### src/rtl/sr_pkg.sv
// sr_pkg: shared FSM type, op encodings and counter sizing for the SR latch driver.
package sr_pkg;
    typedef enum logic [2:0] {IDLE, PULSE, SETTLE, CHECK, DEAD} sr_state_e;
    localparam logic OP_CLR = 1'b0;
    localparam logic OP_SET = 1'b1;
    function automatic int cnt_width(input int pulse_w, input int settle_w, input int dead_w);
        int m;
        m = (pulse_w > settle_w) ? pulse_w : settle_w;
        m = (m > dead_w) ? m : dead_w;
        return $clog2(m + 1);
    endfunction
endpackage

### src/rtl/sr_sync2.sv
// sr_sync2: two-flop synchronizer for an asynchronous level, reset to 0.
module sr_sync2 (
    input  logic clk,
    input  logic rst,
    input  logic d_i,
    output logic q_o
);
    logic meta_q;
    always_ff @(posedge clk) begin
        if (rst) {q_o, meta_q} <= 2'b00;
        else     {q_o, meta_q} <= {meta_q, d_i};
    end
endmodule

### src/rtl/sr_latch_driver.sv
// sr_latch_driver: drives width-controlled active-low pulses into an external NAND SR latch,
// enforces settle/dead time and verifies the synchronized Q/notQ readback.
module sr_latch_driver
    import sr_pkg::*;
#(
    parameter int PULSE_W  = 4,
    parameter int SETTLE_W = 2,
    parameter int DEAD_W   = 2
) (
    input  logic clk,
    input  logic rst,
    input  logic req_valid,
    input  logic req_op,
    output logic req_ready,
    output logic set_n,
    output logic clr_n,
    input  logic q,
    input  logic q_n,
    output logic done,
    output logic err,
    output logic state_q,
    output logic state_vld
);
    localparam int CNT_W = cnt_width(PULSE_W, SETTLE_W, DEAD_W);
    localparam logic [CNT_W-1:0] PULSE_LD  = CNT_W'(PULSE_W - 1);
    localparam logic [CNT_W-1:0] SETTLE_LD = CNT_W'(SETTLE_W - 1);
    localparam logic [CNT_W-1:0] DEAD_LD   = CNT_W'((DEAD_W > 0) ? DEAD_W - 1 : 0);

    sr_state_e fsm_q, fsm_d;
    logic [CNT_W-1:0] cnt_q, cnt_d;
    logic op_q, op_d, set_n_d, clr_n_d, done_d, err_d, state_d, vld_d;
    logic qs, qns, cnt_zero, bad;

    sr_sync2 u_sync_q  (.clk(clk), .rst(rst), .d_i(q),   .q_o(qs));
    sr_sync2 u_sync_qn (.clk(clk), .rst(rst), .d_i(q_n), .q_o(qns));

    assign req_ready = (fsm_q == IDLE) && !rst;
    assign cnt_zero  = cnt_q == '0;
    // Both readbacks equal means the latch is in a forbidden or broken state.
    assign bad       = (qs == qns) || (qs != op_q);

    always_comb begin
        fsm_d   = fsm_q;
        cnt_d   = cnt_zero ? '0 : cnt_q - CNT_W'(1);
        op_d    = op_q;
        set_n_d = 1'b1;
        clr_n_d = 1'b1;
        done_d  = 1'b0;
        err_d   = 1'b0;
        state_d = state_q;
        vld_d   = state_vld;
        case (fsm_q)
            IDLE: begin
                if (req_valid) begin
                    fsm_d   = PULSE;
                    cnt_d   = PULSE_LD;
                    op_d    = req_op;
                    set_n_d = req_op != OP_SET;
                    clr_n_d = req_op != OP_CLR;
                end
            end
            PULSE: begin
                fsm_d   = cnt_zero ? SETTLE : PULSE;
                cnt_d   = cnt_zero ? SETTLE_LD : cnt_q - CNT_W'(1);
                set_n_d = cnt_zero || op_q != OP_SET;
                clr_n_d = cnt_zero || op_q != OP_CLR;
            end
            SETTLE: begin
                if (cnt_zero) begin
                    fsm_d   = CHECK;
                    done_d  = 1'b1;
                    err_d   = bad;
                    state_d = bad ? state_q : op_q;
                    vld_d   = !bad;
                end
            end
            CHECK: begin
                fsm_d = (DEAD_W == 0) ? IDLE : DEAD;
                cnt_d = DEAD_LD;
            end
            DEAD: fsm_d = cnt_zero ? IDLE : DEAD;
            default: fsm_d = IDLE;
        endcase
    end

    always_ff @(posedge clk) begin
        if (rst) begin
            fsm_q     <= IDLE;
            cnt_q     <= '0;
            op_q      <= OP_CLR;
            set_n     <= 1'b1;
            clr_n     <= 1'b1;
            done      <= 1'b0;
            err       <= 1'b0;
            state_q   <= 1'b0;
            state_vld <= 1'b0;
        end else begin
            fsm_q     <= fsm_d;
            cnt_q     <= cnt_d;
            op_q      <= op_d;
            set_n     <= set_n_d;
            clr_n     <= clr_n_d;
            done      <= done_d;
            err       <= err_d;
            state_q   <= state_d;
            state_vld <= vld_d;
        end
    end
endmodule

### config.mk
export PLATFORM = ihp-sg13g2
export DESIGN_NAME = sr_latch_driver
export DESIGN_NICKNAME = d
export VERILOG_FILES = /design/src/rtl/sr_pkg.sv /design/src/rtl/sr_sync2.sv /design/src/rtl/sr_latch_driver.sv
export SDC_FILE = /design/constraint.sdc
export NUM_CORES = 1
export LEC_CHECK = 0
export BUFFER_PORTS_ARGS = -buffer_cell sg13g2_buf_4
export CAP_MARGIN = 10
export CORE_AREA = 25 25 88 91
export CTS_CLUSTER_SIZE = 4
export DETAILED_ROUTE_END_ITERATION = 8
export DIE_AREA = 0 0 113 116
export PLACE_DENSITY_LB_ADDON = 0.08
export RECOVER_POWER = 100
export SLEW_MARGIN = 20
export SYNTH_ARGS = -nofsm -noshare
export SYNTH_HDL_FRONTEND = slang
export SYNTH_HIERARCHICAL = 1
export SYNTH_SLANG_ARGS = --single-unit
### constraint.sdc
create_clock -name clk -period 0.9 [get_ports clk]
set_input_delay 0.18 -clock clk [delete_from_list [all_inputs] [get_ports clk]]
set_output_delay 0.18 -clock clk [all_outputs]
set_load 0.01 [all_outputs]
### ihp-sg13g2_excerpts/config.mk
# From ihp-sg13g2/config.mk (excerpt)
# The design's config.mk overrides what is set with ?=.
export DONT_USE_CELLS += \
sg13g2_lgcp_1 \
sg13g2_sighold \
sg13g2_slgcp_1 \
sg13g2_dfrbp_2
export IO_PLACER_V ?= Metal2
export IO_PLACER_H ?= Metal3
export MIN_ROUTING_LAYER    ?= Metal2
export MAX_ROUTING_LAYER    ?= Metal5
### ihp-sg13g2_excerpts/tech.lef
# From ihp-sg13g2/lef/sg13g2_tech.lef (excerpt)
LAYER Metal1
  TYPE ROUTING ;
  DIRECTION HORIZONTAL ;
  PITCH 0.42 ;
  WIDTH 0.16 ;
END Metal1
LAYER Metal2
  TYPE ROUTING ;
  DIRECTION VERTICAL ;
  PITCH 0.48 ;
  WIDTH 0.20 ;
END Metal2
LAYER Metal3
  TYPE ROUTING ;
  DIRECTION HORIZONTAL ;
  PITCH 0.42 ;
  WIDTH 0.20 ;
END Metal3
LAYER Metal4
  TYPE ROUTING ;
  DIRECTION VERTICAL ;
  PITCH 0.48 ;
  WIDTH 0.20 ;
END Metal4
LAYER Metal5
  TYPE ROUTING ;
  DIRECTION HORIZONTAL ;
  PITCH 0.42 ;
  WIDTH 0.20 ;
END Metal5
# From ihp-sg13g2/lef/sg13g2_stdcell.lef (excerpt)
SITE CoreSite
  CLASS CORE ;
  SIZE 0.48 BY 3.78 ;
END CoreSite
### ihp-sg13g2_excerpts/setRC.tcl
# From ihp-sg13g2/setRC.tcl (excerpt)
# Resistance in kohm and capacitance in pF, per um of wire. Final timing uses extracted values instead.
set_layer_rc -layer Metal2 -resistance 2.53519E-03 -capacitance 1.69121E-04
set_layer_rc -layer Metal3 -resistance 1.54329E-03 -capacitance 1.82832E-04
set_layer_rc -layer Metal4 -resistance 6.31424E-04 -capacitance 1.66454E-04
set_layer_rc -layer Metal5 -resistance 6.84051E-04 -capacitance 8.57431E-05
set_wire_rc -signal -resistance 2.07259E-03 -capacitance 1.73072E-04
set_wire_rc -clock -resistance 2.48603E-03 -capacitance 1.44812E-04
### ihp-sg13g2_excerpts/cells.lib
/* Parts of the Liberty data used for synthesis and timing (excerpt, values as in the source). It
   holds, for a selection of cell families, the type with the most total area after synthesis of the
   first run. It also covers part of the worst setup path after synthesis of the first run. Some of
   that path's arcs have their delay table, in full. Other cells, attributes and tables are omitted.
   */
/* ihp-sg13g2/lib/sg13g2_stdcell_typ_1p20V_25C.lib */
library (sg13g2_stdcell_typ_1p20V_25C) {
  delay_model : table_lookup;
  capacitive_load_unit (1,pf);
  leakage_power_unit : "1pW";
  time_unit : "1ns";
  voltage_unit : "1V";
  input_threshold_pct_fall : 50;
  input_threshold_pct_rise : 50;
  nom_temperature : 25;
  nom_voltage : 1.2;
  output_threshold_pct_fall : 50;
  output_threshold_pct_rise : 50;
  slew_lower_threshold_pct_fall : 20;
  slew_lower_threshold_pct_rise : 20;
  slew_upper_threshold_pct_fall : 80;
  slew_upper_threshold_pct_rise : 80;
  operating_conditions (sg13g2_stdcell_typ_1p20V_25C) {
    process : 1;
    temperature : 25;
    voltage : 1.2;
  }
  lu_table_template (TIMING_DELAY_7x7ds1) {
    variable_1 : input_net_transition;
    variable_2 : total_output_net_capacitance;
  }
  cell (sg13g2_a21oi_1) {
    area : 9.072;
    cell_leakage_power : 114.477;
    pin (Y) {
      direction : "output";
      function : "!((A1*A2)+B1)";
      max_capacitance : 0.3;
    }
    pin (A1) {
      direction : "input";
      capacitance : 0.00301392;
    }
    pin (A2) {
      direction : "input";
      capacitance : 0.00304949;
    }
    pin (B1) {
      direction : "input";
      capacitance : 0.00287829;
    }
  }
  cell (sg13g2_a21oi_2) {
    area : 14.5152;
    pin (Y) {
      direction : "output";
      function : "!((A1*A2)+B1)";
      max_capacitance : 0.6;
      timing () {
        related_pin : "A1";
        timing_sense : negative_unate;
        timing_type : combinational;
        cell_fall (TIMING_DELAY_7x7ds1) {
          index_1 ("0.0186, 0.0966, 0.174, 0.3294, 0.6408, 1.263, 2.5074");
          index_2 ("0.001, 0.0468, 0.078, 0.1296, 0.216, 0.36, 0.6");
          values ( \
            "0.0360945, 0.133629, 0.197825, 0.303535, 0.480483, 0.774502, 1.26474", \
            "0.0637239, 0.17566, 0.240317, 0.346135, 0.522742, 0.817585, 1.30751", \
            "0.0806653, 0.212489, 0.280869, 0.38807, 0.564745, 0.85905, 1.34941", \
            "0.103948, 0.270867, 0.350547, 0.467041, 0.647822, 0.942339, 1.43191", \
            "0.136403, 0.357858, 0.45845, 0.598073, 0.801582, 1.10925, 1.60085", \
            "0.179835, 0.48178, 0.614215, 0.795996, 1.04603, 1.40259, 1.93011", \
            "0.237309, 0.647697, 0.831107, 1.07427, 1.40553, 1.85557, 2.48591" \
          );
        }
      }
    }
    pin (A1) {
      direction : "input";
      capacitance : 0.00581304;
    }
    pin (A2) {
      direction : "input";
      capacitance : 0.00608028;
    }
    pin (B1) {
      direction : "input";
      capacitance : 0.00564011;
    }
  }
  cell (sg13g2_dfrbpq_1) {
    area : 48.9888;
    cell_leakage_power : 510.516;
    pin (Q) {
      direction : "output";
      function : "IQ";
      max_capacitance : 0.3;
      timing () {
        related_pin : "CLK";
        timing_sense : non_unate;
        timing_type : rising_edge;
        cell_fall (TIMING_DELAY_7x7ds1) {
          index_1 ("0.0186, 0.0966, 0.174, 0.3294, 0.6408, 1.263, 2.5074");
          index_2 ("0.001, 0.0234, 0.039, 0.0648, 0.108, 0.18, 0.3");
          values ( \
            "0.154285, 0.209118, 0.243731, 0.300859, 0.396453, 0.555453, 0.820278", \
            "0.191894, 0.246853, 0.281603, 0.338701, 0.434144, 0.593605, 0.857955", \
            "0.217177, 0.272107, 0.306819, 0.363899, 0.459339, 0.618299, 0.883161", \
            "0.253708, 0.308658, 0.343414, 0.400468, 0.495945, 0.654813, 0.919667", \
            "0.304544, 0.359502, 0.394272, 0.451322, 0.546755, 0.705678, 0.97054", \
            "0.373717, 0.428682, 0.463415, 0.520528, 0.615938, 0.774976, 1.03977", \
            "0.460282, 0.51517, 0.549932, 0.607023, 0.702482, 0.861511, 1.12629" \
          );
        }
      }
    }
    pin (CLK) {
      direction : "input";
      capacitance : 0.00276968;
    }
    pin (D) {
      direction : "input";
      capacitance : 0.00141962;
    }
    pin (RESET_B) {
      direction : "input";
      capacitance : 0.00508666;
    }
    ff (IQ,IQN) {
      clear : "RESET_B'";
      clocked_on : "CLK";
      next_state : "D";
    }
  }
  cell (sg13g2_nand2b_1) {
    area : 9.072;
    cell_leakage_power : 128.618;
    pin (Y) {
      direction : "output";
      function : "!(!A_N*B)";
      max_capacitance : 0.3;
    }
    pin (A_N) {
      direction : "input";
      capacitance : 0.00224218;
    }
    pin (B) {
      direction : "input";
      capacitance : 0.00302537;
    }
  }
  cell (sg13g2_nor2b_1) {
    area : 9.072;
    cell_leakage_power : 130.258;
    pin (Y) {
      direction : "output";
      function : "!(A+!B_N)";
      max_capacitance : 0.3;
    }
    pin (A) {
      direction : "input";
      capacitance : 0.00292348;
    }
    pin (B_N) {
      direction : "input";
      capacitance : 0.00226593;
    }
  }
  cell (sg13g2_o21ai_1) {
    area : 9.072;
    cell_leakage_power : 126.64;
    pin (Y) {
      direction : "output";
      function : "!((A1+A2)*B1)";
      max_capacitance : 0.3;
    }
    pin (A1) {
      direction : "input";
      capacitance : 0.00337155;
    }
    pin (A2) {
      direction : "input";
      capacitance : 0.0033406;
    }
    pin (B1) {
      direction : "input";
      capacitance : 0.00320963;
    }
  }
}
### Cells and area after synthesis of the first run, for the excerpt's cell types

Instances and area:

| cell type | count | total area (µm²) |
|---|---|---|
| dfrbpq_1 | 17 | 832.8 |
| nor2b_1 | 9 | 81.6 |
| a21oi_1 | 6 | 54.4 |
| nand2b_1 | 6 | 54.4 |
| o21ai_1 | 5 | 45.4 |
| a21oi_2 | 1 | 14.5 |
| types not in the excerpt (15) | 39 | 351.9 |
| total | 83 | 1435.1 |

### Worst setup path after synthesis of the first run, arc by arc

No wires, ideal clock.

| launch | value |
|---|---|
| kind | reg2reg |
| clock arrival at the launching flip-flop | 0.0000 ns |

Arc by arc:

| cell type | timing arc | edge in and out | input slew (ns) | load capacitance (pF) | cell delay (ns) | arrival at the output (ns) |
|---|---|---|---|---|---|---|
| dfrbpq_1 | CLK to Q | rise to fall | 0.0000 | 0.0136 | 0.1763 | 0.1763 |
| nor3_2 | A to Y | fall to rise | 0.0508 | 0.0126 | 0.1321 | 0.3084 |
| nand3_1 | C to Y | rise to fall | 0.1166 | 0.0162 | 0.1844 | 0.4928 |
| mux2_1 | S to X | fall to rise | 0.1580 | 0.0058 | 0.1800 | 0.6729 |
| a21oi_2 | A1 to Y | rise to fall | 0.0423 | 0.0014 | 0.0455 | 0.7183 |

| end of the path | value |
|---|---|
| data arrival time | 0.7183 ns |
| required time | 0.7739 ns |
| path slack | 0.0556 ns |

==> results of run 1 <==
-- cell families after synthesis --
kind of cell	after synthesis	synth area share
compound gates	15	0.1036
buf+inv	6	0.02655
flops	17	0.5803
mux	1	0.01264
other cells	3	0.01517
simple gates	41	0.2617
-- routing by layer --
metal / track usage / up-vias / share of wire
Metal1: - / 356 / -
Metal5: 0 / - / 0
Metal3: 0.04171 / 4 / 0.40
Metal2: 0.06540 / 246 / 0.59
Metal4: 0 / 0 / 0.0094
-- timing repair --
item | in CTS | in global routing
endpoints found under the setup margin | 1 | 7
resized for setup | 8 | 4
setup buffers | 2 | 3
pin swaps | 1 | 2
-- power by group through the flow --
| stage | Combinational, mW | Sequential (mW) | Clock (mW) |
|---|---|---|---|
| after floorplan | 0.156 | 1.13 | 0 |
| after global placement | 0.251 | 1.14 | 0 |
| after detailed placement | 0.251 | 1.14 | 0 |
| after CTS | 0.279 | 1.12 | 0.309 |
| after global routing | 0.318 | 1.13 | 0.354 |
| final | 0.285 | 1.12 | 0.296 |
-- state kept, by name, summed over array words and instances (netlist names) --
register	flops
state_vld	1
done	1
fsm_q	3
u_sync_qn/meta_q	1
state_q	1
cnt_q	3
set_n	1
op_q	1
u_sync_q/q_o	1
clr_n	1
err	1
u_sync_q/meta_q	1
u_sync_qn/q_o	1
-- stage by stage --
| step | util | area [sq um] | power, mW |
|---|---|---|---|
| 6_report | 0.4733 | 1898 | 1.702 |
| 5_1_grt | 0.4733 | 1898 | 1.798 |
| 4_1_cts | 0.4643 | 1862 | 1.710 |
| 3_5_place_dp | 0.4362 | 1749 | 1.390 |
| 3_3_place_gp | 0.4362 | 1749 | 1.387 |
| 2_1_floorplan | - | 1537 | 1.287 |
-- synthesized netlist by cell type --
library cell and n:
a21o_1 1, nor4_1 1, nor3_1 4, nand2b_1 6, or2_1 1, mux2_1 1, a22oi_1 2, nor2_1 5
dfrbpq_1 17, nor3_2 1, inv_1 3, and2_1 4, tiehi 3, a21oi_1 6, buf_1 3, a21oi_2 1
nand3_1 3, o21ai_1 5, nand2_1 4, nor2b_1 9, nand3b_1 3
-- final cells by class --
type / count / area, sq um
fill: 252 / 2112
sequential: 17 / 836.4
multi-input combinational: 57 / 553.4
timing repair buffer: 25 / 306.6
tie: 17 / 123.4
clock buffer: 5 / 45.36
clock inverter: 3 / 16.33
inverter: 3 / 16.33
-- worst max path at each step --
stage | slack (ps) | start | to | depth (start not counted)
detailed placement | 50 | cnt_q[0] | state_q | 5
global route | -100 | fsm_q[2] | req_ready | 3
CTS | -40 | fsm_q[0] | req_ready | 3
floorplan | 60 | cnt_q[0] | state_q | 4
global placement | 80 | fsm_q[0] | req_ready | 3
finish | -30 | fsm_q[2] | req_ready | 3
==> results by group, run 1 <==
Final layout
  – Non-filler instance count after layout: 127
  – Most common cell after layout, fill and taps aside: tiehi
  – Share of layout cells above drive strength 1: 0.1496
  – Most frequent cells in the layout: 17 x tiehi, 15 x dfrbpq_1, 10 x buf_1
  – Area grow syn2layout: 32.24%
  – Nets: 132
  – Ant. Diodes: 0

Detailed routing
  – # DRC: 0
  – Metal2 WL: 1309 microns
  – DR WL Metal4: 21 microns
  – DRT iter0 DRCs: 39
  – First-pass DRT Iterations: 4
  – Routed via count: 606
  – Vias/cell: 4.772
  – Final WL: 2227 microns
  – WL/cell: 17.54 microns
  – ANT nets after route: 0
  – Routed Metal3 length: 896 microns

Pwr
  – Worst VDD drop: 4887 uV
  – Combinational Power Share: 0.167
  – Fraction of power spent switching nets: 0.1963
  – PwrDens: 897.0 nW/um^2
  – Clock share of power: 0.174
  – Static leakage power: 138.7 nW
  – Sequential Power Share: 0.659
  – Switching power: 0.3343 mW
  – Total internal power: 1.368 mW

Logic synthesis
  – Syn Std Cell Area: 1435 sq um
  – Post-synthesis register bit count: 17
  – Most area-consuming cells after synthesis: dfrbpq_1 58%, nor2b_1 5.7%, a21oi_1 3.8%
  – Yosys top cell by area: dfrbpq_1
  – Syn_area_per_cell: 17.29 sq um
  – Distinct cells, synth: 21
  – Post-synth top area share: 0.5803
  – Syn. warnings: 5
  – Syn Inst Count: 83
  – Register area share after synthesis: 0.5803

Clock tree
  – Later-pin clock latency in the skew report: 200 ps
  – Clk sinks: 17
  – CTS Buf Count: 5
  – Maximum clock path buffer count: 2
  – Reg clk slew, reported paths: 70 ps
  – Hold_buf cts: 0
  – H-tree Lvls: 2
  – Root buffer cell: buf_2
  – CTS tree: built

Worst setup path
  – CP max FO: 3
  – Crit path DAT: 750 ps
  – R2R setup slack: 10 ps
  – FF-to-FF Start: fsm_q[0]
  – Top delay family on crit path: buffers and inverters
  – Crit path buffers/inverters: 2
  – Cell Chain, Critical Path: buf_8, nor4_2, buf_4
  – Worst path slowest cell: dfrbpq_2
  – Type of origin of the critical path: register
  – Worst reg2reg endpoint: state_q
  – Setup crit end kind: output port
  – Reg2Reg Depth: 6
  – Critical path class: reg -> out
  – Critical path's largest stage delay: 210 ps
  – Crit path required time: 720 ps

Placement
  – Port Buffer Count: 12
  – Hpwl dp: 1741 microns
  – GPL Wtd Cong: 0.4774
  – Place WS: 50.23 ps
  – Post-Place Cells: 114

STA
  – Pins over their fanout limit: 0
  – Setup-failing EPs final: 1
  – WHS: 141.3 ps
  – Min Clock Period, post-route: 934.8 ps
  – Slew margin rel.: 0.9369
  – Final worst path period share: 1.039
  – RSZ-0062 raised after global routing: true
  – FMAX: 1070 MHz
  – Max Slew Vio Count: 0
  – Layout Skew: 13.71 ps
  – Final hold vios: 0
  – Post-Route Setup TNS: -34.79 ps
  – Actual slew at the worst max-slew pin: 158.1 ps
  – Setup WS post-layout: -34.79 ps

Global routing
  – Initial antenna violation count: 0
  – Largest net degree at the start of global routing: 9
  – Vias in the first global route: 605
  – GR Util All Layers: 0.02622
  – Global-route wire length before repair: 3506 microns
  – Remaining Overflow, GRT: 0

Status
  – Failing checks: setup timing
  – Status: complete, but fails checks

Flow run
  – MaxCap Viol Count: 0

Floorplanning
  – # IOs: 13
  – Site row count: 17
  – Tap cell count: 0
  – DIE AREA: 13110 sq um
  – Initial core utilization: 0.3579
  – Die W: 113 microns
  – Core ar.: 4010 sq um
  – Die H: 116 microns

Hold path
  – HP Class: in -> reg
  – Cell depth of the worst min-delay path: 2
  – Hold Path End: u_sync_qn/q_o
  – Worst hold start: rst
(Power assumes the default switching activity.)
==> run 2, diff against run 1 <==
--- a/config.mk
+++ b/config.mk
@@ -16,5 +16,4 @@
 export SLEW_MARGIN = 20
 export SYNTH_ARGS = -nofsm -noshare
 export SYNTH_HDL_FRONTEND = slang
-export SYNTH_HIERARCHICAL = 1
 export SYNTH_SLANG_ARGS = --single-unit
==> results by group, run 2 <==
Hold path
  – HP Class: in -> reg
  – Worst hold start: rst

Clock tree
  – CTS Buf Count: 5 (unchanged)
  – Maximum clock path buffer count: 2 (unchanged)
  – H-tree Lvls: 2 (unchanged)
  – Hold_buf cts: 0 (unchanged)
  – CTS tree: built
  – Root buffer cell: buf_2
  – Clk sinks: 17 (unchanged)
  – Reg clk slew, reported paths: 60 ps (about the same)
  – Later-pin clock latency in the skew report: 190 ps (about the same)

Pwr
  – Sequential Power Share: 0.641 (-0.018)
  – Switching power: 0.3582 mW (+7.2%)
  – Total internal power: 1.406 mW (+2.8%)
  – Clock share of power: 0.166 (-0.008)
  – Fraction of power spent switching nets: 0.2030 (+0.006645)
  – PwrDens: 915.0 nW/um^2 (+2.0%)
  – Combinational Power Share: 0.193 (+0.026)
  – Worst VDD drop: 7576 uV (+55%)
  – Static leakage power: 137.5 nW (-0.86%)

Worst setup path
  – Crit path required time: 980 ps (+260 ps)
  – Crit path to: clr_n
  – Cell Chain, Critical Path: nor3_2, buf_1, buf_1, nor2_1, a22oi_1, nand2b_1
  – Critical path's largest stage delay: 200 ps (about the same)
  – Type of origin of the critical path: register
  – WP depth: 6 (+3)
  – Reg2Reg Depth: 6 (unchanged)
  – Top delay family on crit path: simple AND/OR/NAND/NOR gates
  – Worst reg2reg endpoint: clr_n
  – Crit path buffers/inverters: 2 (unchanged)
  – R2R setup slack: 30 ps (+20 ps)
  – Worst path slowest cell: dfrbpq_1
  – Critical path class: reg -> reg
  – Worst Setup SP: cnt_q[2]
  – CP dominant cell by count: buf_1
  – Crit path DAT: 950 ps (+200 ps)
  – FF-to-FF Start: cnt_q[2]
  – CP max FO: 4 (+1)
  – Setup crit end kind: register

Floorplanning
  – DIE AREA: 13110 sq um (unchanged)
  – Tap cell count: 0 (unchanged)
  – # IOs: 13 (unchanged)
  – Die H: 116 microns (unchanged)
  – Die W: 113 microns (unchanged)
  – Initial core utilization: 0.3729 (+0.01493)
  – Core ar.: 4010 sq um (unchanged)
  – Site row count: 17 (unchanged)

Detailed routing
  – Routed via count: 650 (+7.3%)
  – # DRC: 0 (unchanged)
  – Final WL: 2459 microns (+10%)
  – ANT nets after route: 0 (unchanged)
  – First-pass DRT Iterations: 4 (unchanged)
  – Vias/cell: 4.962 (+4.0%)
  – WL/cell: 18.77 microns (+7.0%)
  – DRT iter0 DRCs: 27 (-31%)

Final layout
  – Number of fill cells: 243 (-3.6%)
  – Nets: 136 (+3.0%)
  – Non-filler instance count after layout: 131 (+3.1%)
  – Ant. Diodes: 0 (unchanged)
  – Regs by FF count: cnt_q: 3 flops, fsm_q: 3 flops
  – Most common cell after layout, fill and taps aside: buf_1
  – Multi-input logic area: 615.1 sq um (+11%)
  – Seq. cell area: 838.3 sq um (+0.22%)
  – Design area: 1929 sq um (+1.6%)
  – Util after Layout: 0.4810 (+0.007692)
  – Share of layout cells above drive strength 1: 0.1832 (+0.03360)
  – Most frequent cells in the layout: 18 x buf_1, 17 x tiehi, 14 x dfrbpq_1
  – Area grow syn2layout: 29.01%

Logic synthesis
  – Syn Std Cell Area: 1495 sq um (+4.2%)
  – Post-synthesis xor/xnor area fraction: 0 (unchanged)
  – Largest family of logic cells by synthesized area: simple AND/OR/NAND/NOR gates
  – Register area share after synthesis: 0.5571 (-0.02326)
  – Syn Inst Count: 83 (unchanged)
  – Ys flop type: dfrbpq_1
  – Most area-consuming cells after synthesis: dfrbpq_1 56%, nor2b_1 4.9%, nor3_1 4.9%
  – Distinct cells, synth: 25 (+19%)
  – Compound-gate portion of the synthesized area: 0.08371 (-0.01990)
  – Commonest cells post-synth: 17 x dfrbpq_1, 8 x nor2b_1, 8 x nor3_1
  – Syn_area_per_cell: 18.01 sq um (+4.2%)
  – Syn. warnings: 1 (-4)
  – Post-synth top area share: 0.5571 (-0.02326)
  – Yosys top cell by area: dfrbpq_1
  – Post-synthesis simple-gate area fraction: 0.2755 (+0.01378)
  – Count leader, synth: dfrbpq_1
  – Post-synthesis mux area share: 0.03762 (+0.02498)
  – Post-synthesis register bit count: 17 (unchanged)

Placement
  – Hpwl dp: 1884 microns (+8.2%)
  – Placed Area: 1840 sq um (+5.2%)
  – GPL Wtd Cong: 0.4967 (+4.0%)
  – Port Buffer Count: 12 (unchanged)
  – Post-Place Cells: 119 (+4.4%)

Flow run
  – MaxCap Viol Count: 0 (unchanged)

Global routing
  – Metal2 Use GR: 0.07138 (+0.005977)
  – Global-route Metal3 utilization: 0.04367 (+0.001960)
  – Gr busiest metal: Metal2
  – Initial antenna violation count: 0 (unchanged)
  – Metal4 usage: 0 (unchanged)
  – Global-route wire length before repair: 3844 microns (+9.6%)
  – Largest net degree at the start of global routing: 9 (unchanged)
  – Remaining Overflow, GRT: 0 (unchanged)
  – Vias in the first global route: 631 (+4.3%)
  – GR Util All Layers: 0.02810 (+0.001879)

STA
  – RSZ-0062 raised after global routing: true
  – Min Clock Period, post-route: 870.7 ps (-64.06 ps)
  – Max Slew Vio Count: 0 (unchanged)
  – Pins over their fanout limit: 0 (unchanged)
  – Final hold vios: 0 (unchanged)
  – Setup-failing EPs final: 0 (-1)
  – Slew margin rel.: 0.9316 (-0.005331)
  – FMAX: 1148 MHz (+7.4%)
  – Actual slew at the worst max-slew pin: 171.5 ps (+13.37 ps)
  – Layout Skew: 5.005 ps (-8.705 ps)
  – Post-Route Setup TNS: 0 ps (+34.79 ps)
  – Final worst path period share: 0.9675 (-0.07118)

Status
  – Status: completed
[run 2: kinds of logic (layout without fill, tap and decap cells)]
| kind of cell | Yosys count | count (layout) |
|---|---|---|
| and+or+nand+nor | 44 | 44 |
| DFF | 17 | 17 |
| AOI/OAI and AO/OA | 12 | 12 |
| buffers and inverters | 6 | 38 |
| muxes | 3 | 3 |
| other | 1 | 17 |
[run 2: layer usage]
metal	part of all wire	wire (microns)
Metal5	0	0
Metal4	0.018	45
Metal3	0.43	1056
Metal2	0.55	1356
[run 2: worst register-to-register path, stage delays in order (launching register included)]
cell      delay [ps]
dfrbpq_1         200
nor3_2           130
buf_1            110
buf_1            110
nor2_1            50
a22oi_1           90
nand2b_1          80
[run 2: power by group through the flow]
stage	clock network (mW)	registers, mW	logic, mW
5_1_grt	0.348	1.13	0.379
3_5_place_dp	0	1.14	0.337
4_1_cts	0.308	1.13	0.341
6_report	0.293	1.13	0.340
3_3_place_gp	0	1.14	0.336
2_1_floorplan	0	1.14	0.213
[run 2: per-stage QoR]
step,total power [mW],hold slack (ps),setup WS [ps]
after CTS,1.782,117.7,10.48
after global placement,1.479,249.8,53.04
final,1.765,124.8,29.28
after global routing,1.861,103.5,-46.20
after floorplan,1.355,246.2,5.397
after detailed placement,1.481,251.9,49.76
[run 2: final cells by class]
cell class	count	share of cell area
flip-flops and latches	17	0.4346
multi-input cells	59	0.3189
repair buffers	28	0.1449
tie cells	17	0.06397
clock buffers	5	0.02352
clock inverters	3	0.008467
inverters	2	0.005644
[run 2: worst min path at each step]
stage / end / slack (ps) / cells after the start
2_1_floorplan: u_sync_q.q_o / 250 / 1
3_3_place_gp: u_sync_q.q_o / 250 / 1
3_5_place_dp: u_sync_q.q_o / 250 / 1
4_1_cts: op_q / 120 / 2
5_1_grt: u_sync_q.meta_q / 100 / 2
6_report: op_q / 120 / 2
[run 2: what timing repair did]
action | 4_1_cts | 5_1_grt
endpoints found under the setup margin | 1 | 4
gates resized for setup | 4 | 5
pin swaps | 1 | 3
setup buffers | 0 | 4
==> run 3, diff against run 2 <==
--- a/config.mk
+++ b/config.mk
@@ -11,7 +11,7 @@
 export CTS_CLUSTER_SIZE = 4
 export DETAILED_ROUTE_END_ITERATION = 8
 export DIE_AREA = 0 0 113 116
-export PLACE_DENSITY_LB_ADDON = 0.08
+export PLACE_DENSITY = 0.6
 export RECOVER_POWER = 100
 export SLEW_MARGIN = 20
 export SYNTH_ARGS = -nofsm -noshare
==> results by group, run 3 (synthesized netlist as in run 2, its figures left out) <==
STA
  – Final hold vios: 0 (unchanged)
  – Min Clock Period, post-route: 915.1 ps (+44.39 ps)
  – WHS: 129.2 ps (+4.438 ps)
  – FMAX: 1093 MHz (-4.8%)
  – Layout Skew: 4.211 ps (-0.7938 ps)
  – Setup-failing EPs final: 1 (+1)
  – Pins over their fanout limit: 0 (unchanged)
  – Actual slew at the worst max-slew pin: 133.2 ps (-38.26 ps)
  – Final worst path period share: 1.017 (+0.04932)
  – Max Slew Vio Count: 0 (unchanged)
  – Post-Route Setup TNS: -15.11 ps (-15.11 ps)
  – RSZ-0062 raised after global routing: true
  – Slew margin rel.: 0.9469 (+0.01526)
  – Setup WS post-layout: -15.11 ps (-44.39 ps)

Pwr
  – Clock share of power: 0.164 (-0.002)
  – Total internal power: 1.436 mW (+2.1%)
  – Worst VDD drop: 7704 uV (+1.7%)
  – PwrDens: 908.4 nW/um^2 (-0.72%)
  – Fraction of power spent switching nets: 0.2062 (+0.003227)
  – Static leakage power: 136.3 nW (-0.91%)
  – Switching power: 0.3732 mW (+4.2%)
  – Sequential Power Share: 0.624 (-0.017)
  – Combinational Power Share: 0.211 (+0.018)

Global routing
  – GR Util All Layers: 0.02857 (+0.0004697)
  – Initial antenna violation count: 0 (unchanged)
  – Largest net degree at the start of global routing: 9 (unchanged)
  – Remaining Overflow, GRT: 0 (unchanged)
  – Vias in the first global route: 647 (+2.5%)
  – Global-route wire length before repair: 3945 microns (+2.6%)

Hold path
  – Worst hold start: q
  – HP Class: in -> reg
  – Cell depth of the worst min-delay path: 2 (unchanged)

Final layout
  – Regs by FF count: cnt_q: 3 flops, fsm_q: 3 flops
  – Ant. Diodes: 0 (unchanged)
  – Most common cell after layout, fill and taps aside: buf_1
  – Nets: 140 (+2.9%)
  – Most frequent cells in the layout: 19 x buf_1, 17 x tiehi, 14 x dfrbpq_1
  – Number of fill cells: 241 (-0.82%)
  – Non-filler instance count after layout: 135 (+3.1%)
  – Share of layout cells above drive strength 1: 0.2074 (+0.02420)
  – Area grow syn2layout: 33.25%

Flow run
  – MaxCap Viol Count: 0 (unchanged)

Placement
  – Port Buffer Count: 12 (unchanged)
  – GPL Wtd Cong: 0.4848 (-2.4%)
  – Post-Place Cells: 120 (+0.84%)
  – Hpwl dp: 1728 microns (-8.3%)

Worst setup path
  – Critical path class: reg -> out
  – WP depth: 3 (-3)
  – Crit path buffers/inverters: 2 (unchanged)
  – Type of origin of the critical path: register
  – Top delay family on crit path: buffers and inverters
  – Crit path to: req_ready
  – FF-to-FF Start: cnt_q[1]
  – Worst Setup SP: fsm_q[1]
  – Worst path slowest cell: dfrbpq_2
  – CP max FO: 2 (-2)
  – Crit path required time: 720 ps (-260 ps)
  – Crit path DAT: 740 ps (-210 ps)
  – Cell Chain, Critical Path: buf_8, nor4_2, buf_4
  – Reg2Reg Depth: 5 (-1)
  – R2R setup slack: 20 ps (about the same)
  – Worst reg2reg endpoint: err
  – Setup crit end kind: output port
  – Critical path's largest stage delay: 200 ps (about the same)

Status
  – Status: complete, but fails checks
  – Failing checks: setup timing

Clock tree
  – Later-pin clock latency in the skew report: 200 ps (about the same)
  – CTS tree: built
  – Clk sinks: 17 (unchanged)
  – Reg clk slew, reported paths: 50 ps (about the same)
  – CTS Buf Count: 5 (unchanged)
  – Maximum clock path buffer count: 2 (unchanged)
  – Hold_buf cts: 0 (unchanged)
  – H-tree Lvls: 2 (unchanged)
  – Root buffer cell: buf_2

Floorplanning
  – Die W: 113 microns (unchanged)
  – Initial core utilization: 0.3729 (unchanged)
  – DIE AREA: 13110 sq um (unchanged)
  – Tap cell count: 0 (unchanged)
  – Site row count: 17 (unchanged)
  – Die H: 116 microns (unchanged)
  – # IOs: 13 (unchanged)
  – Core ar.: 4010 sq um (unchanged)

Detailed routing
  – Vias/cell: 5.015 (+1.1%)
  – Routed via count: 677 (+4.2%)
  – WL/cell: 18.37 microns (-2.1%)
  – First-pass DRT Iterations: 4 (unchanged)
  – Final WL: 2480 microns (+0.85%)
  – DRT iter0 DRCs: 55 (+100%)
  – ANT nets after route: 0 (unchanged)
  – # DRC: 0 (unchanged)
run 3: changes by cell type in the layout (fill, tap and decap cells not counted), sizes merged:
cell	change
buf	+4
dlygate4sd1	+1
dlygate4sd2	-1
run 3: area by class of cell:
cell class / instances / area, sq um / share of cell area
flip-flops and latches: 17 / 838.3 / 0.4208
multi-input cells: 59 / 615.1 / 0.3087
repair buffers: 32 / 342.9 / 0.1721
tie cells: 17 / 123.4 / 0.06193
clock buffers: 5 / 45.36 / 0.02277
clock inverters: 3 / 16.33 / 0.008197
inverters: 2 / 10.89 / 0.005464
run 3: worst min path at each step:
| stage | endpoint | slack [ps] |
|---|---|---|
| floorplan | u_sync_q.q_o | 250 |
| global placement | u_sync_q.q_o | 250 |
| detailed placement | u_sync_q.q_o | 250 |
| CTS | u_sync_q.meta_q | 130 |
| global route | u_sync_q.meta_q | 100 |
| finish | u_sync_q.meta_q | 130 |
run 3: power groups by stage:
stage | sequential [mW] | combinational [mW] | clock (mW)
final | 1.13 | 0.383 | 0.297
after global routing | 1.13 | 0.424 | 0.347
after CTS | 1.13 | 0.346 | 0.306
after detailed placement | 1.14 | 0.321 | 0
after global placement | 1.14 | 0.318 | 0
after floorplan | 1.14 | 0.213 | 0
run 3: metal layers:
layer | track usage | vias up | routed length [microns]
Metal5 | 0 | - | 11
Metal2 | 0.07736 | 282 | 1419
Metal4 | 0 | 2 | 63
Metal3 | 0.04059 | 13 | 986
Metal1 | - | 380 | -
run 3: stage by stage:
| stage | worst slack [ps] | utilization | instance area, sq um | total power, mW |
|---|---|---|---|---|
| 6_report | -15.11 | 0.4968 | 1992 | 1.810 |
| 4_1_cts | -4.532 | 0.4896 | 1963 | 1.786 |
| 2_1_floorplan | 5.397 | - | 1611 | 1.355 |
| 5_1_grt | -74.44 | 0.4968 | 1992 | 1.904 |
| 3_5_place_dp | 35.54 | 0.4570 | 1833 | 1.464 |
| 3_3_place_gp | 61.68 | 0.4570 | 1833 | 1.460 |
run 3: timing repair:
action | 4_1_cts | 5_1_grt
endpoints found under the setup margin | 2 | 5
setup buffers | 2 | 5
pin swaps | 2 | 1
resized for setup | 8 | 5
